The PDK used here is ASAP7 with modified .lib files: the timing, capacitance and power values were changed, while the .lef, .gds and wire RC files are unchanged. All results below are for the modified .lib, and differ from what the original PDK gives.

==> src/rtl/input_conditioner.sv <==
// Per-channel synchroniser, debouncer and rise/fall edge detector paced by a 1 ms enable.
// Optional auto-repeat strobes are built only when INPUT_COND_AUTOREPEAT_EN is defined.
module input_conditioner #(
  parameter int               WIDTH        = 9,
  parameter int               DB_MS        = 20,
  parameter logic [WIDTH-1:0] INV_MASK     = 9'h100,
  parameter int               RPT_DELAY_MS = 500,
  parameter int               RPT_RATE_MS  = 100
) (
  input  logic             clk,
  input  logic             rst,
  input  logic             ce1ms,
  input  logic [WIDTH-1:0] raw,
  output logic [WIDTH-1:0] level,
  output logic [WIDTH-1:0] rise,
  output logic [WIDTH-1:0] fall,
  output logic [WIDTH-1:0] rpt
);

  localparam int CW = $clog2(DB_MS + 1);

  typedef enum logic {STABLE, CHANGING} db_state_t;

  if (DB_MS < 1 || RPT_DELAY_MS < 1 || RPT_RATE_MS < 1) begin : g_bad_cfg
    $error("input_conditioner: DB_MS, RPT_DELAY_MS and RPT_RATE_MS must be >= 1");
  end

  logic [WIDTH-1:0] sync1;
  logic [WIDTH-1:0] sync2;

  // Inversion happens before the synchroniser so every later stage sees 1 = active.
  always_ff @(posedge clk or negedge rst) begin
    if (!rst) begin
      sync1 <= '0;
      sync2 <= '0;
    end else begin
      sync1 <= raw ^ INV_MASK;
      sync2 <= sync1;
    end
  end

  for (genvar i = 0; i < WIDTH; i++) begin : g_ch
    db_state_t   state;
    logic [CW-1:0] cnt;
    logic        lvl_q;
    logic        rise_q;
    logic        fall_q;
    logic        accept;

    assign accept = (state == CHANGING) && (sync2[i] != lvl_q) && ce1ms &&
                    (cnt == CW'(DB_MS - 1));

    always_ff @(posedge clk or negedge rst) begin
      if (!rst) begin
        state  <= STABLE;
        cnt    <= '0;
        lvl_q  <= 1'b0;
        rise_q <= 1'b0;
        fall_q <= 1'b0;
      end else begin
        rise_q <= 1'b0;
        fall_q <= 1'b0;
        case (state)
          STABLE: begin
            cnt <= '0;
            if (sync2[i] != lvl_q) state <= CHANGING;
          end
          CHANGING: begin
            if (sync2[i] == lvl_q) begin
              state <= STABLE;
              cnt   <= '0;
            end else if (accept) begin
              lvl_q  <= ~lvl_q;
              rise_q <= ~lvl_q;
              fall_q <= lvl_q;
              cnt    <= '0;
              state  <= STABLE;
            end else if (ce1ms) begin
              cnt <= cnt + 1'b1;
            end
          end
          default: begin
            state <= STABLE;
            cnt   <= '0;
          end
        endcase
      end
    end

    assign level[i] = lvl_q;
    assign rise[i]  = rise_q;
    assign fall[i]  = fall_q;

`ifdef INPUT_COND_AUTOREPEAT_EN
    localparam int RMAX = (RPT_DELAY_MS > RPT_RATE_MS) ? RPT_DELAY_MS : RPT_RATE_MS;
    localparam int RW   = $clog2(RMAX + 1);

    logic [RW-1:0] rcnt;
    logic          first;
    logic          rpt_q;

    // The first repeat waits the long delay; later ones use the shorter rate.
    // A tick that accepts a release never also produces a repeat.
    always_ff @(posedge clk or negedge rst) begin
      if (!rst) begin
        rcnt  <= '0;
        first <= 1'b0;
        rpt_q <= 1'b0;
      end else begin
        rpt_q <= 1'b0;
        if (accept && !lvl_q) begin
          rpt_q <= 1'b1;
          rcnt  <= '0;
          first <= 1'b1;
        end else if (accept && lvl_q) begin
          rcnt  <= '0;
          first <= 1'b0;
        end else if (lvl_q && ce1ms) begin
          if (first ? (rcnt == RW'(RPT_DELAY_MS - 1)) : (rcnt == RW'(RPT_RATE_MS - 1))) begin
            rpt_q <= 1'b1;
            rcnt  <= '0;
            first <= 1'b0;
          end else begin
            rcnt <= rcnt + 1'b1;
          end
        end
      end
    end

    assign rpt[i] = rpt_q;
`endif
  end

`ifndef INPUT_COND_AUTOREPEAT_EN
  assign rpt = '0;
`endif

endmodule

==> config.mk <==
export PLATFORM = asap7
export DESIGN_NAME = input_conditioner
export DESIGN_NICKNAME = d
export VERILOG_FILES = /design/src/rtl/input_conditioner.sv
export SDC_FILE = /design/constraint.sdc
export NUM_CORES = 1
export LEC_CHECK = 0
export BUFFER_PORTS_ARGS = -buffer_cell BUFx2_ASAP7_75t_R
export CAP_MARGIN = 5
export CELL_PAD_IN_SITES_DETAIL_PLACEMENT = 1
export CELL_PAD_IN_SITES_GLOBAL_PLACEMENT = 1
export CORE_ASPECT_RATIO = 1.5
export CORE_MARGIN = 1.2
export CORE_UTILIZATION = 50
export CORNER = TC
export CTS_BUF_LIST = BUFx2_ASAP7_75t_R
export DETAILED_ROUTE_END_ITERATION = 12
export PLACE_DENSITY_LB_ADDON = 0.1
export SLEW_MARGIN = 15
export SYNTH_ARGS = -nofsm -noshare
export SYNTH_HDL_FRONTEND = slang
export SYNTH_SLANG_ARGS = --single-unit
export TC_NLDM_LIB_FILES = /design/modified/asap7sc7p5t_AO_RVT_TT_nldm_211120.lib /design/modified/asap7sc7p5t_INVBUF_RVT_TT_nldm_220122.lib /design/modified/asap7sc7p5t_OA_RVT_TT_nldm_211120.lib /design/modified/asap7sc7p5t_SIMPLE_RVT_TT_nldm_211120.lib /design/modified/asap7sc7p5t_SEQ_RVT_TT_nldm_220123.lib
==> constraint.sdc <==
# times in ps, capacitances in fF
create_clock -name clk -period 530 [get_ports clk]
set_input_delay 159 -clock clk [delete_from_list [all_inputs] [get_ports clk]]
set_output_delay 159 -clock clk [all_outputs]
set_load 1 [all_outputs]
==> asap7_excerpts/config.mk <==
# From asap7/config.mk (excerpt)
# The design's config.mk overrides what is set with ?=.
export DONT_USE_CELLS          = *x1p*_ASAP7* *xp*_ASAP7*
export DONT_USE_CELLS          += SDF* ICG*
export MIN_ROUTING_LAYER       ?= M2
export MIN_CLK_ROUTING_LAYER   ?= M4
export MAX_ROUTING_LAYER       ?= M7
==> asap7_excerpts/tech.lef <==
# From asap7/lef/asap7_tech_1x_201209.lef (excerpt)
LAYER M2
  TYPE ROUTING ;
  DIRECTION HORIZONTAL ;
  WIDTH 0.018 ;
  PITCH 0.045 0.036 ;
END M2
LAYER M3
  TYPE ROUTING ;
  DIRECTION VERTICAL ;
  PITCH 0.036 ;
  WIDTH 0.018 ;
END M3
LAYER M4
  TYPE ROUTING ;
  DIRECTION HORIZONTAL ;
  PITCH 0.048 ;
  WIDTH 0.024 ;
END M4
LAYER M5
  TYPE ROUTING ;
  DIRECTION VERTICAL ;
  PITCH 0.048 ;
  WIDTH 0.024 ;
END M5
LAYER M6
  TYPE ROUTING ;
  DIRECTION HORIZONTAL ;
  PITCH 0.064 ;
  WIDTH 0.032 ;
END M6
LAYER M7
  TYPE ROUTING ;
  DIRECTION VERTICAL ;
  PITCH 0.064 ;
  WIDTH 0.032 ;
  TYPE ROUTING ;
  DIRECTION VERTICAL ;
END M7
# From asap7/lef/asap7sc7p5t_28_R_1x_220121a.lef (excerpt)
SITE asap7sc7p5t
  CLASS CORE ;
  SIZE 0.054 BY 0.270 ;
END asap7sc7p5t
==> asap7_excerpts/setRC.tcl <==
# From asap7/setRC.tcl (excerpt)
# kohm/um and fF/um, for estimates until the routed wires are extracted.
set_layer_rc -layer M2 -resistance 4.62311E-02 -capacitance 1.84542E-01
set_layer_rc -layer M3 -resistance 3.63251E-02 -capacitance 1.53955E-01
set_layer_rc -layer M4 -resistance 2.03083E-02 -capacitance 1.89434E-01
set_layer_rc -layer M5 -resistance 1.93005E-02 -capacitance 1.71593E-01
set_layer_rc -layer M6 -resistance 1.18619E-02 -capacitance 1.76146E-01
set_layer_rc -layer M7 -resistance 1.25311E-02 -capacitance 1.47030E-01
set_wire_rc -signal -resistance 3.23151E-02 -capacitance 1.73323E-01
set_wire_rc -clock -resistance 5.13971E-02 -capacitance 1.44549E-01
==> asap7_excerpts/modified/cells.lib <==
/* modified .lib: these are not the original PDK's values */
/* An excerpt, not the whole library; the values are the modified ones that the flow read. Cells:
   for some kinds of gate, the type with the most total area after synthesis (run 1). Some cells of
   the worst setup path after layout (run 1) are included. Delay tables are given for some arcs of
   that path, cut to the rows and columns near its slews and loads. Further tables are examples,
   with their first few index points only. All files have the units and conditions of the first.
   Other cells, attributes and tables are omitted. */
/* /design/modified/asap7sc7p5t_AO_RVT_TT_nldm_211120.lib (modified) */
library (asap7sc7p5t_AO_RVT_TT_nldm_211120) {
  delay_model : table_lookup;
  capacitive_load_unit (1,ff);
  leakage_power_unit : "1pW";
  time_unit : "1ps";
  voltage_unit : "1V";
  input_threshold_pct_fall : 50;
  input_threshold_pct_rise : 50;
  nom_voltage : 0.7;
  output_threshold_pct_fall : 50;
  output_threshold_pct_rise : 50;
  slew_lower_threshold_pct_fall : 10;
  slew_lower_threshold_pct_rise : 10;
  slew_upper_threshold_pct_fall : 90;
  slew_upper_threshold_pct_rise : 90;
  lu_table_template (delay_template_7x7_x1) {
    variable_1 : input_net_transition;
    variable_2 : total_output_net_capacitance;
  }
  cell (AOI21x1_ASAP7_75t_R) {
    area : 0.11664;
    leakage_power () {
      value : 109.185;
    }
    pin (Y) {
      direction : output;
      function : "(!A1 * !B) + (!A2 * !B)";
      timing () {
        related_pin : "A1";
        timing_sense : negative_unate;
        timing_type : combinational;
        cell_rise (delay_template_7x7_x1) {
          index_1 ("5, 10");
          index_2 ("0.36, 0.72, 1.44");
          values ( \
            "9.12863, 10.8358, 14.1161", \
            "10.522, 12.213, 15.5129" \
          );
        }
      }
    }
    pin (A1) {
      direction : input;
      capacitance : 1.5909;
      rise_capacitance : 1.57133;
      fall_capacitance : 1.5909;
    }
    pin (A2) {
      direction : input;
      capacitance : 1.3775;
      rise_capacitance : 1.3775;
      fall_capacitance : 1.37632;
    }
    pin (B) {
      direction : input;
      capacitance : 1.62215;
      rise_capacitance : 1.62215;
      fall_capacitance : 1.61933;
    }
  }
}
/* /design/modified/asap7sc7p5t_INVBUF_RVT_TT_nldm_220122.lib (modified) */
library (asap7sc7p5t_INVBUF_RVT_TT_nldm_211120) {
  lu_table_template (delay_template_7x7_x1) {
    variable_1 : input_net_transition;
    variable_2 : total_output_net_capacitance;
  }
  power_lut_template (power_template_7x7_x1) {
    variable_1 : input_transition_time;
    variable_2 : total_output_net_capacitance;
  }
  cell (BUFx2_ASAP7_75t_R) {
    area : 0.0729;
    leakage_power () {
      value : 159.618;
    }
    pin (Y) {
      direction : output;
      function : "A";
      timing () {
        related_pin : "A";
        timing_sense : positive_unate;
        timing_type : combinational;
        cell_rise (delay_template_7x7_x1) {
          index_1 ("5, 10, 20");
          index_2 ("1.44, 2.88, 5.76");
          values ( \
            "21.0811, 25.2085, 32.646", \
            "23.294, 27.3347, 34.9085", \
            "27.3155, 31.3834, 38.7882" \
          );
        }
      }
    }
    pin (A) {
      direction : input;
      capacitance : 0.507565;
      rise_capacitance : 0.507565;
      fall_capacitance : 0.507518;
    }
  }
  cell (INVx1_ASAP7_75t_R) {
    area : 0.04374;
    leakage_power () {
      value : 38.8807;
    }
    pin (Y) {
      direction : output;
      function : "!A";
      timing () {
        related_pin : "A";
        timing_sense : negative_unate;
        timing_type : combinational;
        cell_rise (delay_template_7x7_x1) {
          index_1 ("5, 10, 20");
          index_2 ("0.72, 1.44");
          values ( \
            "8.08137, 11.5143", \
            "10.1783, 13.5906", \
            "13.564, 17.8643" \
          );
        }
      }
      internal_power () {
        related_pin : "A";
        rise_power (power_template_7x7_x1) {
          index_1 ("5, 10, 20");
          index_2 ("0.72, 1.44");
          values ( \
            "0.156833, 0.160937", \
            "0.149946, 0.153817", \
            "0.147531, 0.149978" \
          );
        }
      }
    }
    pin (A) {
      direction : input;
      capacitance : 0.756312;
      rise_capacitance : 0.756312;
      fall_capacitance : 0.755969;
    }
  }
}
/* /design/modified/asap7sc7p5t_OA_RVT_TT_nldm_211120.lib (modified) */
library (asap7sc7p5t_OA_RVT_TT_nldm_211120) {
  lu_table_template (delay_template_7x7_x1) {
    variable_1 : input_net_transition;
    variable_2 : total_output_net_capacitance;
  }
  cell (OA21x2_ASAP7_75t_R) {
    area : 0.10206;
    leakage_power () {
      value : 136.923;
    }
    pin (Y) {
      direction : output;
      function : "(A1 * B) + (A2 * B)";
      timing () {
        related_pin : "A1";
        timing_sense : positive_unate;
        timing_type : combinational;
        cell_rise (delay_template_7x7_x1) {
          index_1 ("5, 10");
          index_2 ("1.44, 2.88, 5.76");
          values ( \
            "22.297, 26.1955, 32.9619", \
            "23.9047, 27.8005, 34.5585" \
          );
        }
      }
    }
    pin (A1) {
      direction : input;
      capacitance : 0.732183;
      rise_capacitance : 0.722231;
      fall_capacitance : 0.732183;
    }
    pin (A2) {
      direction : input;
      capacitance : 0.772056;
      rise_capacitance : 0.77078;
      fall_capacitance : 0.772056;
    }
    pin (B) {
      direction : input;
      capacitance : 0.755903;
      rise_capacitance : 0.755903;
      fall_capacitance : 0.745947;
    }
  }
}
/* /design/modified/asap7sc7p5t_SIMPLE_RVT_TT_nldm_211120.lib (modified) */
library (asap7sc7p5t_SIMPLE_RVT_TT_nldm_211120) {
  lu_table_template (delay_template_7x7_x1) {
    variable_1 : input_net_transition;
    variable_2 : total_output_net_capacitance;
  }
  power_lut_template (power_template_7x7_x1) {
    variable_1 : input_transition_time;
    variable_2 : total_output_net_capacitance;
  }
  cell (AND3x1_ASAP7_75t_R) {
    area : 0.08748;
    leakage_power () {
      value : 119.904;
    }
    pin (Y) {
      direction : output;
      function : "(A * B * C)";
      timing () {
        related_pin : "C";
        timing_sense : positive_unate;
        timing_type : combinational;
        cell_rise (delay_template_7x7_x1) {
          index_1 ("40, 80, 160");
          index_2 ("0.72, 1.44");
          values ( \
            "29.8058, 33.7447", \
            "34.3837, 38.4051", \
            "40.8684, 45.1001" \
          );
        }
      }
    }
    pin (A) {
      direction : input;
      capacitance : 0.690013;
      rise_capacitance : 0.689249;
      fall_capacitance : 0.690013;
    }
    pin (B) {
      direction : input;
      capacitance : 0.647028;
      rise_capacitance : 0.647028;
      fall_capacitance : 0.633088;
    }
    pin (C) {
      direction : input;
      capacitance : 0.646179;
      rise_capacitance : 0.646179;
      fall_capacitance : 0.630954;
    }
  }
  cell (NAND2x1_ASAP7_75t_R) {
    area : 0.08748;
    leakage_power () {
      value : 116.781;
    }
    pin (Y) {
      direction : output;
      function : "(!A) + (!B)";
      timing () {
        related_pin : "A";
        timing_sense : negative_unate;
        timing_type : combinational;
        cell_rise (delay_template_7x7_x1) {
          index_1 ("5, 10");
          index_2 ("0.72, 1.44, 2.88");
          values ( \
            "11.1035, 14.2752, 20.4614", \
            "12.939, 16.2148, 22.3803" \
          );
        }
      }
    }
    pin (A) {
      direction : input;
      capacitance : 0.980281;
      rise_capacitance : 0.980281;
      fall_capacitance : 0.944431;
    }
    pin (B) {
      direction : input;
      capacitance : 0.980428;
      rise_capacitance : 0.978955;
      fall_capacitance : 0.980428;
    }
  }
  cell (NOR2x1_ASAP7_75t_R) {
    area : 0.08748;
    leakage_power () {
      value : 59.9058;
    }
    pin (Y) {
      direction : output;
      function : "(!A * !B)";
    }
    pin (A) {
      direction : input;
      capacitance : 1.15156;
      rise_capacitance : 1.1083;
      fall_capacitance : 1.15156;
    }
    pin (B) {
      direction : input;
      capacitance : 1.16976;
      rise_capacitance : 1.16976;
      fall_capacitance : 1.16692;
    }
  }
  cell (NOR2x2_ASAP7_75t_R) {
    area : 0.1458;
    pin (Y) {
      direction : output;
      function : "(!A * !B)";
      timing () {
        related_pin : "B";
        timing_sense : negative_unate;
        timing_type : combinational;
        cell_rise (delay_template_7x7_x1) {
          index_1 ("20, 40, 80");
          index_2 ("2.88, 5.76, 11.52");
          values ( \
            "30.419, 41.3966, 62.9991", \
            "38.9418, 53.1031, 75.3113", \
            "50.4097, 69.6707, 98.879" \
          );
        }
      }
    }
    pin (A) {
      direction : input;
      capacitance : 2.22041;
      rise_capacitance : 2.14204;
      fall_capacitance : 2.22041;
    }
    pin (B) {
      direction : input;
      capacitance : 2.35845;
      rise_capacitance : 2.35845;
      fall_capacitance : 2.35005;
    }
  }
  cell (OR3x1_ASAP7_75t_R) {
    area : 0.08748;
    leakage_power () {
      value : 105.702;
    }
    pin (Y) {
      direction : output;
      function : "(A) + (B) + (C)";
    }
    pin (A) {
      direction : input;
      capacitance : 0.585594;
      rise_capacitance : 0.585594;
      fall_capacitance : 0.583518;
    }
    pin (B) {
      direction : input;
      capacitance : 0.547531;
      rise_capacitance : 0.536326;
      fall_capacitance : 0.547531;
    }
    pin (C) {
      direction : input;
      capacitance : 0.547815;
      rise_capacitance : 0.535563;
      fall_capacitance : 0.547815;
    }
  }
  cell (OR5x2_ASAP7_75t_R) {
    area : 0.13122;
    pin (Y) {
      direction : output;
      function : "(A) + (B) + (C) + (D) + (E)";
      timing () {
        related_pin : "E";
        timing_sense : positive_unate;
        timing_type : combinational;
        cell_fall (delay_template_7x7_x1) {
          index_1 ("20, 40, 80");
          index_2 ("2.88, 5.76");
          values ( \
            "117.66, 132.582", \
            "123.517, 138.466", \
            "133.225, 148.326" \
          );
        }
      }
    }
    pin (A) {
      direction : input;
      capacitance : 0.511934;
      rise_capacitance : 0.511934;
      fall_capacitance : 0.509811;
    }
    pin (B) {
      direction : input;
      capacitance : 0.464783;
      rise_capacitance : 0.453312;
      fall_capacitance : 0.464783;
    }
    pin (C) {
      direction : input;
      capacitance : 0.462958;
      rise_capacitance : 0.451285;
      fall_capacitance : 0.462958;
    }
    pin (D) {
      direction : input;
      capacitance : 0.46446;
      rise_capacitance : 0.451993;
      fall_capacitance : 0.46446;
    }
    pin (E) {
      direction : input;
      capacitance : 0.501131;
      rise_capacitance : 0.487776;
      fall_capacitance : 0.501131;
    }
  }
  cell (TIEHIx1_ASAP7_75t_R) {
    area : 0.04374;
    leakage_power () {
      value : 0.885601;
    }
    pin (H) {
      direction : output;
      function : "1";
    }
  }
  cell (XNOR2x2_ASAP7_75t_R) {
    area : 0.16038;
    leakage_power () {
      value : 203.422;
    }
    pin (Y) {
      direction : output;
      function : "(A * B) + (!A * !B)";
      timing () {
        related_pin : "A";
        timing_sense : positive_unate;
        timing_type : combinational;
        when : "B";
        cell_rise (delay_template_7x7_x1) {
          index_1 ("5, 10");
          index_2 ("1.44, 2.88, 5.76");
          values ( \
            "27.4832, 32.1214, 40.0867", \
            "28.9323, 33.5699, 41.5367" \
          );
        }
      }
      internal_power () {
        related_pin : "B";
        when : "!A";
        rise_power (power_template_7x7_x1) {
          index_1 ("5, 10");
          index_2 ("1.44, 2.88, 5.76");
          values ( \
            "0.391753, 0.398023, 0.404185", \
            "0.388586, 0.394596, 0.400532" \
          );
        }
      }
    }
    pin (A) {
      direction : input;
      capacitance : 1.04074;
      rise_capacitance : 1.03618;
      fall_capacitance : 1.04074;
    }
    pin (B) {
      direction : input;
      capacitance : 1.00617;
      rise_capacitance : 1.00617;
      fall_capacitance : 0.894274;
    }
  }
}
/* /design/modified/asap7sc7p5t_SEQ_RVT_TT_nldm_220123.lib (modified) */
library (asap7sc7p5t_SEQ_RVT_TT_nldm_220123) {
  lu_table_template (delay_template_7x7) {
    variable_1 : input_net_transition;
    variable_2 : total_output_net_capacitance;
  }
  power_lut_template (passive_power_template_7x1) {
    variable_1 : input_transition_time;
  }
  cell (DFFASRHQNx1_ASAP7_75t_R) {
    area : 0.37908;
    leakage_power () {
      value : 363.579;
    }
    pin (QN) {
      direction : output;
      function : "IQN";
      timing () {
        related_pin : "CLK";
        timing_sense : non_unate;
        timing_type : rising_edge;
        cell_fall (delay_template_7x7) {
          index_1 ("20, 40, 80, 160");
          index_2 ("1.44, 2.88, 5.76");
          values ( \
            "67.6421, 77.3676, 91.7393", \
            "73.7036, 83.4321, 97.8081", \
            "82.4971, 92.2283, 106.608", \
            "94.5053, 104.223, 118.603" \
          );
        }
      }
    }
    pin (CLK) {
      direction : input;
      capacitance : 0.513818;
      rise_capacitance : 0.513818;
      fall_capacitance : 0.511817;
      internal_power () {
        when : "(!D * !RESETN * !SETN * !QN)";
        rise_power (passive_power_template_7x1) {
          index_1 ("5, 10");
          values ( \
            "0.333767, 0.330135" \
          );
        }
      }
    }
    pin (D) {
      direction : input;
      capacitance : 0.623464;
      rise_capacitance : 0.623464;
      fall_capacitance : 0.620218;
    }
    pin (RESETN) {
      direction : input;
      capacitance : 0.821167;
      rise_capacitance : 0.821167;
      fall_capacitance : 0.81843;
    }
    pin (SETN) {
      direction : input;
      capacitance : 1.19819;
      rise_capacitance : 1.19574;
      fall_capacitance : 1.19819;
    }
    ff (IQN,IQNN) {
      clear : "!SETN";
      clocked_on : "CLK";
      next_state : "!D";
      preset : "!RESETN";
    }
  }
}
(results with the modified .lib)
---- Cells and area after synthesis (run 1), for the excerpt's cell types ----
instances and area
  library cell      number  total area (um^2)
  DFFASRHQNx1       99      37.529
  XNOR2x2           24      3.849
  INVx1             85      3.718
  AND3x1            42      3.674
  BUFx2             45      3.280
  OA21x2            29      2.960
  NOR2x1            25      2.187
  NOR2x2            8       1.166
  AOI21x1           9       1.050
  OR3x1             12      1.050
  NAND2x1           11      0.962
  OR5x2             2       0.262
  TIEHIx1           1       0.044
  other types (13)  84      8.325
  all cells         476     70.057

---- Slew, load and delay along the final worst setup path (run 1) ----
Extracted parasitics: loads include the wires, and delays are computed at the effective capacitance, not at the whole load.
launch
  path kind ............................... register -> register
  launch clock arrival .................... 87.4 ps
arcs
  library cell  timing arc  transitions   wire delay to the input (ps)  slew at the input (ps)  fanout  load capacitance (fF)  cell delay (ps)
  DFFASRHQNx1   CLK to QN   rise to fall  0.0                           61.3                    4       4.30                   95.0
  OR2x2         B to Y      fall to fall  0.4                           52.9                    3       2.50                   70.9
  OR5x2         E to Y      fall to fall  0.4                           29.5                    4       4.78                   130.1
  NOR2x2        B to Y      fall to rise  0.5                           63.0                    4       5.40                   60.3
  AND3x1        C to Y      rise to rise  0.6                           76.9                    1       0.69                   33.8
at the end point
  arrival time ............................ 479.3 ps
  data required time ...................... 599.8 ps
  slack ................................... 120.5 ps

(results with the modified .lib)
==> results by group, run 1 <==
Outcome
  • Status: finished, final reports clean

Die
  • Die Span Y: 16.9 um
  • DIE AREA: 204 um2
  • Width of the die: 12.1 um
  • I/O pin total: 48
  • Site row count: 53
  • Initial Util: 50.9%
  • Core area: 138 um2

Clock network
  • Root Buffer: BUFx2
  • Post_cts resized: 0
  • # hold bufs at CTS: 0
  • H-tree Lvls: 3
  • Clk slew on worst S/H paths: 63 ps
  • CTS Buf Count: 9
  • Clock sink count: 99
  • Bufs on Longest Clock Path: 2
  • # Post-CTS Setup Buffers: 0
  • CTS tree: built
  • Clock latency on the worst-skew pair: 90 ps

Timing
  • Max Clock Skew: 11.0 ps
  • Final hold vios: 0
  • Least-Margin Pin Slew: 202 ps
  • Slew margin rel.: 36.9%
  • Crit share post-route: 77.3%
  • Max Clock Freq: 2440 MHz
  • RSZ-0062 raised after global routing: false
  • Slew Viols, Final: 0
  • Clock period minus final worst setup slack: 410 ps
  • Worst Setup Slack, final: 120 ps
  • Endpoints failing setup: 0
  • Total negative slack: 0 ps

Yosys
  • Mapped Cells: 476
  • Avg Synthesized Cell Area: 0.147 um2
  • Post-synth top flop: DFFASRHQNx1
  • Post-synthesis cell type count: 26
  • Synthesized flop and latch total: 99
  • Commonest cells post-synth: 99 x DFFASRHQNx1, 85 x INVx1, 45 x BUFx2
  • Asr flop ratio synth: 100%
  • Synth top area cells: DFFASRHQNx1 54%, XNOR2x2 5.5%, INVx1 5.3%, AND3x1 5.2%, BUFx2 4.7%
  • Register area share after synthesis: 53.6%
  • Yosys top cell area share: 53.6%
  • Most common cell in the netlist: DFFASRHQNx1
  • Mapped cell area: 70.1 um2
  • Synthesis warning total: 1
  • Dominant cell type by area after synthesis: DFFASRHQNx1

Drt
  • Final ANT Viol Nets: 0
  • Iteration-0 DRC Markers: 117
  • Pre-antenna DRT Iters: 4
  • Via Count: 4159
  • Via density: 5.93
  • DRC Markers: 0
  • Final WL: 1.13 mm
  • Avg WL per Cell: 1.61 um

Global routing
  • Largest net degree at the start of global routing: 61
  • Vias in the first global route: 4333
  • First-pass GRT wire length: 1.94 mm
  • Remaining global-route overflow: 0
  • Total track usage: 7.11%

Worst setup path
  • Worst reg-to-reg setup slack: 120 ps
  • Reg2reg end: g_ch[0].fall_q
  • CP delay by family, top: simple AND/OR/NAND/NOR gates
  • CP Cell Sequence: OR2x2, OR5x2, NOR2x2, AND3x1
  • Worst EP arrival: 479 ps
  • Worst-path fanout max: 4
  • Required @ worst endpoint: 600 ps
  • Startpoint Class: register
  • CP endpoint kind: register
  • Worst path max stage delay: 130 ps
  • Worst r2r src: g_ch[0].cnt[0]
  • Critical Setup Path Class: reg2reg
  • Buf/Inv on CP: 0
  • R2R cell count: 4
  • Slowest CP cell: OR5x2

Power and ir drop
  • Total power: 0.321 mW
  • Power Dens Cells: 4060 nW/um2
  • Leak Pwr: 55.5 nW
  • Worst VDD drop: 1.20 mV

Worst hold path
  • Hold WC Path Type: reg2reg
  • Hold path endpoint: sync2[0]
  • Critical hold path startpoint: sync1[0]
  • Hold Path Depth: 1

Layout
  • Antenna diodes: 0
  • Nets: 602
  • Layout cell share with drive strength beyond 1: 27.4%
  • P&R area growth vs syn: 12.7%

Placement
  • HPWL Detailed: 846 um
  • Number of buffer cells added on primary ports: 38
  • Final estimated routing congestion in global placement: 0.547
  • Pre-CTS WS: 45.7 ps

Job
  • Max Cap Viol: 0
-- area by class of cell --
type / count / area [um2]
clock buffers: 10 / 0.729
multi-input cells: 244 / 25.4
clock inverters: 6 / 0.467
well taps: 106 / 3.09
flip-flops and latches: 99 / 37.5
fillers: 1015 / 58.6
inverters: 86 / 3.78
tie cells: 108 / 4.72
repair buffers: 42 / 3.27
-- power breakdown --
part           internal (mW)  switching, mW
Combinational        0.00823         0.0203
Sequential             0.177        0.00592
Clock                 0.0289         0.0802
-- through the flow --
step | hold WS (ps) | cells | cell area, um2 | util (%)
6_report | 51.3 | 701 | 79.0 | 57.4
5_1_grt | 49.4 | 701 | 79.0 | 57.4
4_1_cts | 51.7 | 701 | 79.0 | 57.4
3_5_place_dp | 53.5 | 685 | 77.8 | 56.5
3_3_place_gp | 52.9 | 685 | 77.8 | 56.5
2_1_floorplan | 52.7 | 582 | 74.7 | -
-- per-layer routing --
layer | global-route usage, % | wire length, um | up-vias | part of all wire [%]
M5 | 2.26 | 45 | 0 | 4.0
M3 | 17.1 | 655 | 158 | 58
M7 | 0 | 0 | - | 0
M6 | 0 | 0 | 0 | 0
M4 | 1.62 | 61 | 54 | 5.4
M1 | - | - | 1598 | -
M2 | 13.3 | 369 | 2349 | 33
-- flip-flops by register name, summed over array words and instances, names as in the netlist --
signal       count
sync2            9
g_ch.cnt        45
sync1            9
g_ch.state       9
g_ch.rise_q      9
g_ch.fall_q      9
g_ch.lvl_q       9
-- cells by family after synthesis --
logic type / count (synthesis) / synth area share (%)
AO/OA/AOI/OAI: 61 / 9.34
XOR/XNOR: 24 / 5.49
buffers and inverters: 131 / 10.1
flip-flops: 99 / 53.6
other: 2 / 0.125
AND/OR/NAND/NOR: 159 / 21.4
-- placed cells by master (no fill, tap or decap), types with 2 or more instances in the layout --
master	instances
NOR3x1	2
INVx1	86
AO21x1	5
AOI21x1	9
TIELOx1	9
XNOR2x2	24
OR3x1	12
BUFx3	2
AO32x1	3
NOR2x1	25
OA211x2	5
OR4x1	8
AND5x1	3
OR2x2	5
OR5x1	3
NOR2x2	8
INVx4	3
INVx2	2
OR5x2	2
AND4x1	6
OAI21x1	10
AND2x2	32
DFFASRHQNx1	99
AND3x1	42
OA21x2	29
TIEHIx1	99
BUFx2	47
NAND2x1	11
BUFx6f	2
-- worst max path at each step --
stage              startpoint        endpoint  slack, ps  cells past startpoint
4_1_cts        g_ch[0].cnt[0]  g_ch[0].fall_q        120                      4
3_5_place_dp            ce1ms  g_ch[0].fall_q         46                      5
6_report       g_ch[0].cnt[0]  g_ch[0].fall_q        120                      4
3_3_place_gp            ce1ms  g_ch[0].fall_q         50                      5
5_1_grt         g_ch[2].lvl_q        level[2]        108                      2
2_1_floorplan           ce1ms  g_ch[0].fall_q         86                      5
Note: power is estimated with default switching activity, not from simulation.
==> inputs of run 2 (changes only) <==
--- a/config.mk
+++ b/config.mk
@@ -11,7 +11,7 @@
 export CELL_PAD_IN_SITES_GLOBAL_PLACEMENT = 1
 export CORE_ASPECT_RATIO = 1.5
 export CORE_MARGIN = 1.2
-export CORE_UTILIZATION = 50
+export CORE_UTILIZATION = 45
 export CORNER = TC
 export CTS_BUF_LIST = BUFx2_ASAP7_75t_R
 export DETAILED_ROUTE_END_ITERATION = 12
==> constraint.sdc (replaced) <==
# times in ps, capacitances in fF
create_clock -name clk -period 340 [get_ports clk]
set_input_delay 102 -clock clk [delete_from_list [all_inputs] [get_ports clk]]
set_output_delay 102 -clock clk [all_outputs]
set_load 1 [all_outputs]
(results with the modified .lib)
==> run 2 against run 1 <==
Against the previous run: the run now ends with setup timing unresolved; sequential cell count unchanged; clock power up 54%; setup slack worse by 130 ps; maximum frequency up 16%; cell count up 11%; largest power group unchanged; cell area up 7.8%.
==> results by group, run 2 (synthesized netlist as in run 1, its figures left out) <==
Drt
  • M2 WL: 397 um (+7.6%)
  • Final ANT Viol Nets: 0 (unchanged)
  • DRC Markers: 0 (unchanged)
  • M4 WL: 50 um (-18%)
  • Avg WL per Cell: 1.55 um (-4.3%)
  • Final WL: 1.20 mm (+5.8%)
  • M3 routed WL: 715 um (+9.2%)
  • Via density: 5.71 (-3.7%)
  • Pre-antenna DRT Iters: 3 (-1)
  • Iteration-0 DRC Markers: 55 (-53%)
  • Via Count: 4426 (+6.4%)

Worst hold path
  • Hold WC Path Type: in2reg

Layout
  • Layout cell share with drive strength beyond 1: 35.3% (+7.9 points)
  • Final instance area: 85.1 um2 (+7.8%)
  • Max FFs per register: 45 (unchanged)
  • Biggest register: g_ch.cnt
  • Nets: 670 (+11%)
  • Commonest cells after routing, fill and taps aside: 99 x DFFASRHQNx1, 99 x TIEHIx1, 83 x INVx1, 63 x BUFx3, 52 x BUFx2
  • Antenna diodes: 0 (unchanged)
  • P&R area growth vs syn: 21.5%

Timing
  • Crit share post-route: 104% (+26 points)
  • Max Clock Skew: 10.1 ps (-0.878 ps)
  • Final hold vios: 0 (unchanged)
  • Endpoints failing setup: 10 (+10)
  • Slew margin rel.: 62.9% (+26 points)
  • Worst Setup Slack, final: -12.0 ps (-132 ps)
  • Clock period minus final worst setup slack: 352 ps (-57.6 ps)
  • Total negative slack: -78.4 ps (-78.4 ps)
  • RSZ-0062 raised after global routing: true
  • Max Clock Freq: 2840 MHz (+16%)
  • Least-Margin Pin Slew: 119 ps (-83.1 ps)
  • Slew Viols, Final: 0 (unchanged)

Global routing
  • Total track usage: 6.72% (-0.39 points)
  • Vias in the first global route: 4569 (+5.4%)
  • Largest net degree at the start of global routing: 36 (-41%)
  • First-pass GRT wire length: 2.02 mm (+4.2%)
  • Remaining global-route overflow: 0 (unchanged)

Die
  • Core area: 153 um2 (+11%)
  • Die Span Y: 17.7 um (+4.6%)
  • Site row count: 56 (+5.7%)
  • DIE AREA: 223 um2 (+9.2%)
  • Width of the die: 12.6 um (+4.3%)
  • I/O pin total: 48 (unchanged)
  • Initial Util: 45.9% (-5.0 points)

Clock network
  • Clk slew on worst S/H paths: 64 ps (about the same)
  • Bufs on Longest Clock Path: 2 (unchanged)
  • CTS tree: built
  • Clock sink count: 99 (unchanged)
  • Clock latency on the worst-skew pair: 91 ps (about the same)
  • Root Buffer: BUFx2
  • CTS Buf Count: 9 (unchanged)
  • H-tree Lvls: 3 (unchanged)

Worst setup path
  • Critical Setup Path Class: reg2reg
  • Startpoint Class: register
  • Required @ worst endpoint: 420 ps (-180 ps)
  • Worst EP arrival: 431 ps (-48 ps)
  • Worst-path fanout max: 3 (-1)
  • CP endpoint kind: register

Power and ir drop
  • Psw: 0.169 mW (+59%)
  • Reg power frac: 56.1% (-0.9 points)
  • Worst VDD drop: 2.12 mV (+76%)
  • Leak Pwr: 69.5 nW (+25%)
  • Switching Fraction: 33.4% (+0.17 points)
  • Combinational power share: 10.7% (+1.8 points)
  • Power Dens Cells: 5940 nW/um2 (+46%)
  • Power share of the clock group: 33.3% (-0.7 points)
  • Total power: 0.506 mW (+58%)
  • Internal power: 0.337 mW (+57%)

Placement
  • Final estimated routing congestion in global placement: 0.527 (-3.6%)
  • Placed Area: 80.9 um2 (+4.1%)
  • Pre-CTS WS: -40.6 ps (-86.3 ps)
  • Number of buffer cells added on primary ports: 38 (unchanged)
  • HPWL Detailed: 903 um (+6.7%)

Outcome
  • Violated checks: setup timing
  • Status: finished, violations left

Job
  • Max Cap Viol: 0 (unchanged)
[run 2: cell type report]
cell class                      count  area [um2]
Inverter                           86        3.85
Clock buffer                        9       0.656
Clock inverter                      7       0.496
Tie cell                          108        4.72
Sequential cell                    99        37.5
Multi-Input combinational cell    244        25.4
Timing Repair Buffer              110        9.19
Tap cell                          112        3.27
Fill cell                        1104        67.6
[run 2: worst paths after layout]
path	to	depth (start not counted)	slack (ps)	start
worst max-delay path	g_ch[5].rise_q	5	-12	g_ch[5].cnt[0]
worst min-delay path	sync1[6]	2	23	raw[6]
worst max register to register	g_ch[5].rise_q	5	-12	g_ch[5].cnt[0]
worst min register to register	sync2[1]	1	46	sync1[1]
max in group asynchronous	g_ch[6].cnt[2]	2	208	rst
min in group asynchronous	sync2[5]	1	25	rst
[run 2: power groups by stage]
stage | Sequential, mW | Clock (mW) | Combinational, mW
after floorplan | 0.294 | 0 | 0.0347
after global placement | 0.294 | 0 | 0.0503
after detailed placement | 0.294 | 0 | 0.0510
after CTS | 0.284 | 0.172 | 0.0528
after global routing | 0.284 | 0.183 | 0.0576
final | 0.283 | 0.168 | 0.0540
[run 2: stage by stage]
stage               hold slack (ps)  instances  utilization [%]
finish                         22.6        775             55.7
global route                   9.18        775             55.7
CTS                            4.70        765             55.1
detailed placement             53.9        725             53.0
global placement               53.0        725             53.0
floorplan                      52.7        582                -
[run 2: metal layers]
layer | GRT usage [%] | vias to the layer above | part of all wire, %
M1 | - | 1734 | -
M2 | 12.1 | 2513 | 33
M3 | 16.2 | 130 | 60
M4 | 1.70 | 49 | 4.2
M5 | 2.22 | 0 | 2.9
M6 | 0 | 0 | 0
M7 | 0 | - | 0
[run 2: critical path, stage by stage (launching register included)]
cell and delay (ps):
DFFASRHQNx1 77, OR2x2 55, OR5x1 108, NOR2x2 40
BUFx3 34, AND3x1 26
[run 2: what timing repair did]
item                                    CTS  global route
setup buffers                            16             9
endpoints found under the setup margin   26            24
pin swaps                                12             8
hold buffers                              8             1
endpoints found under the hold margin     8             1
resized for setup                         2             5
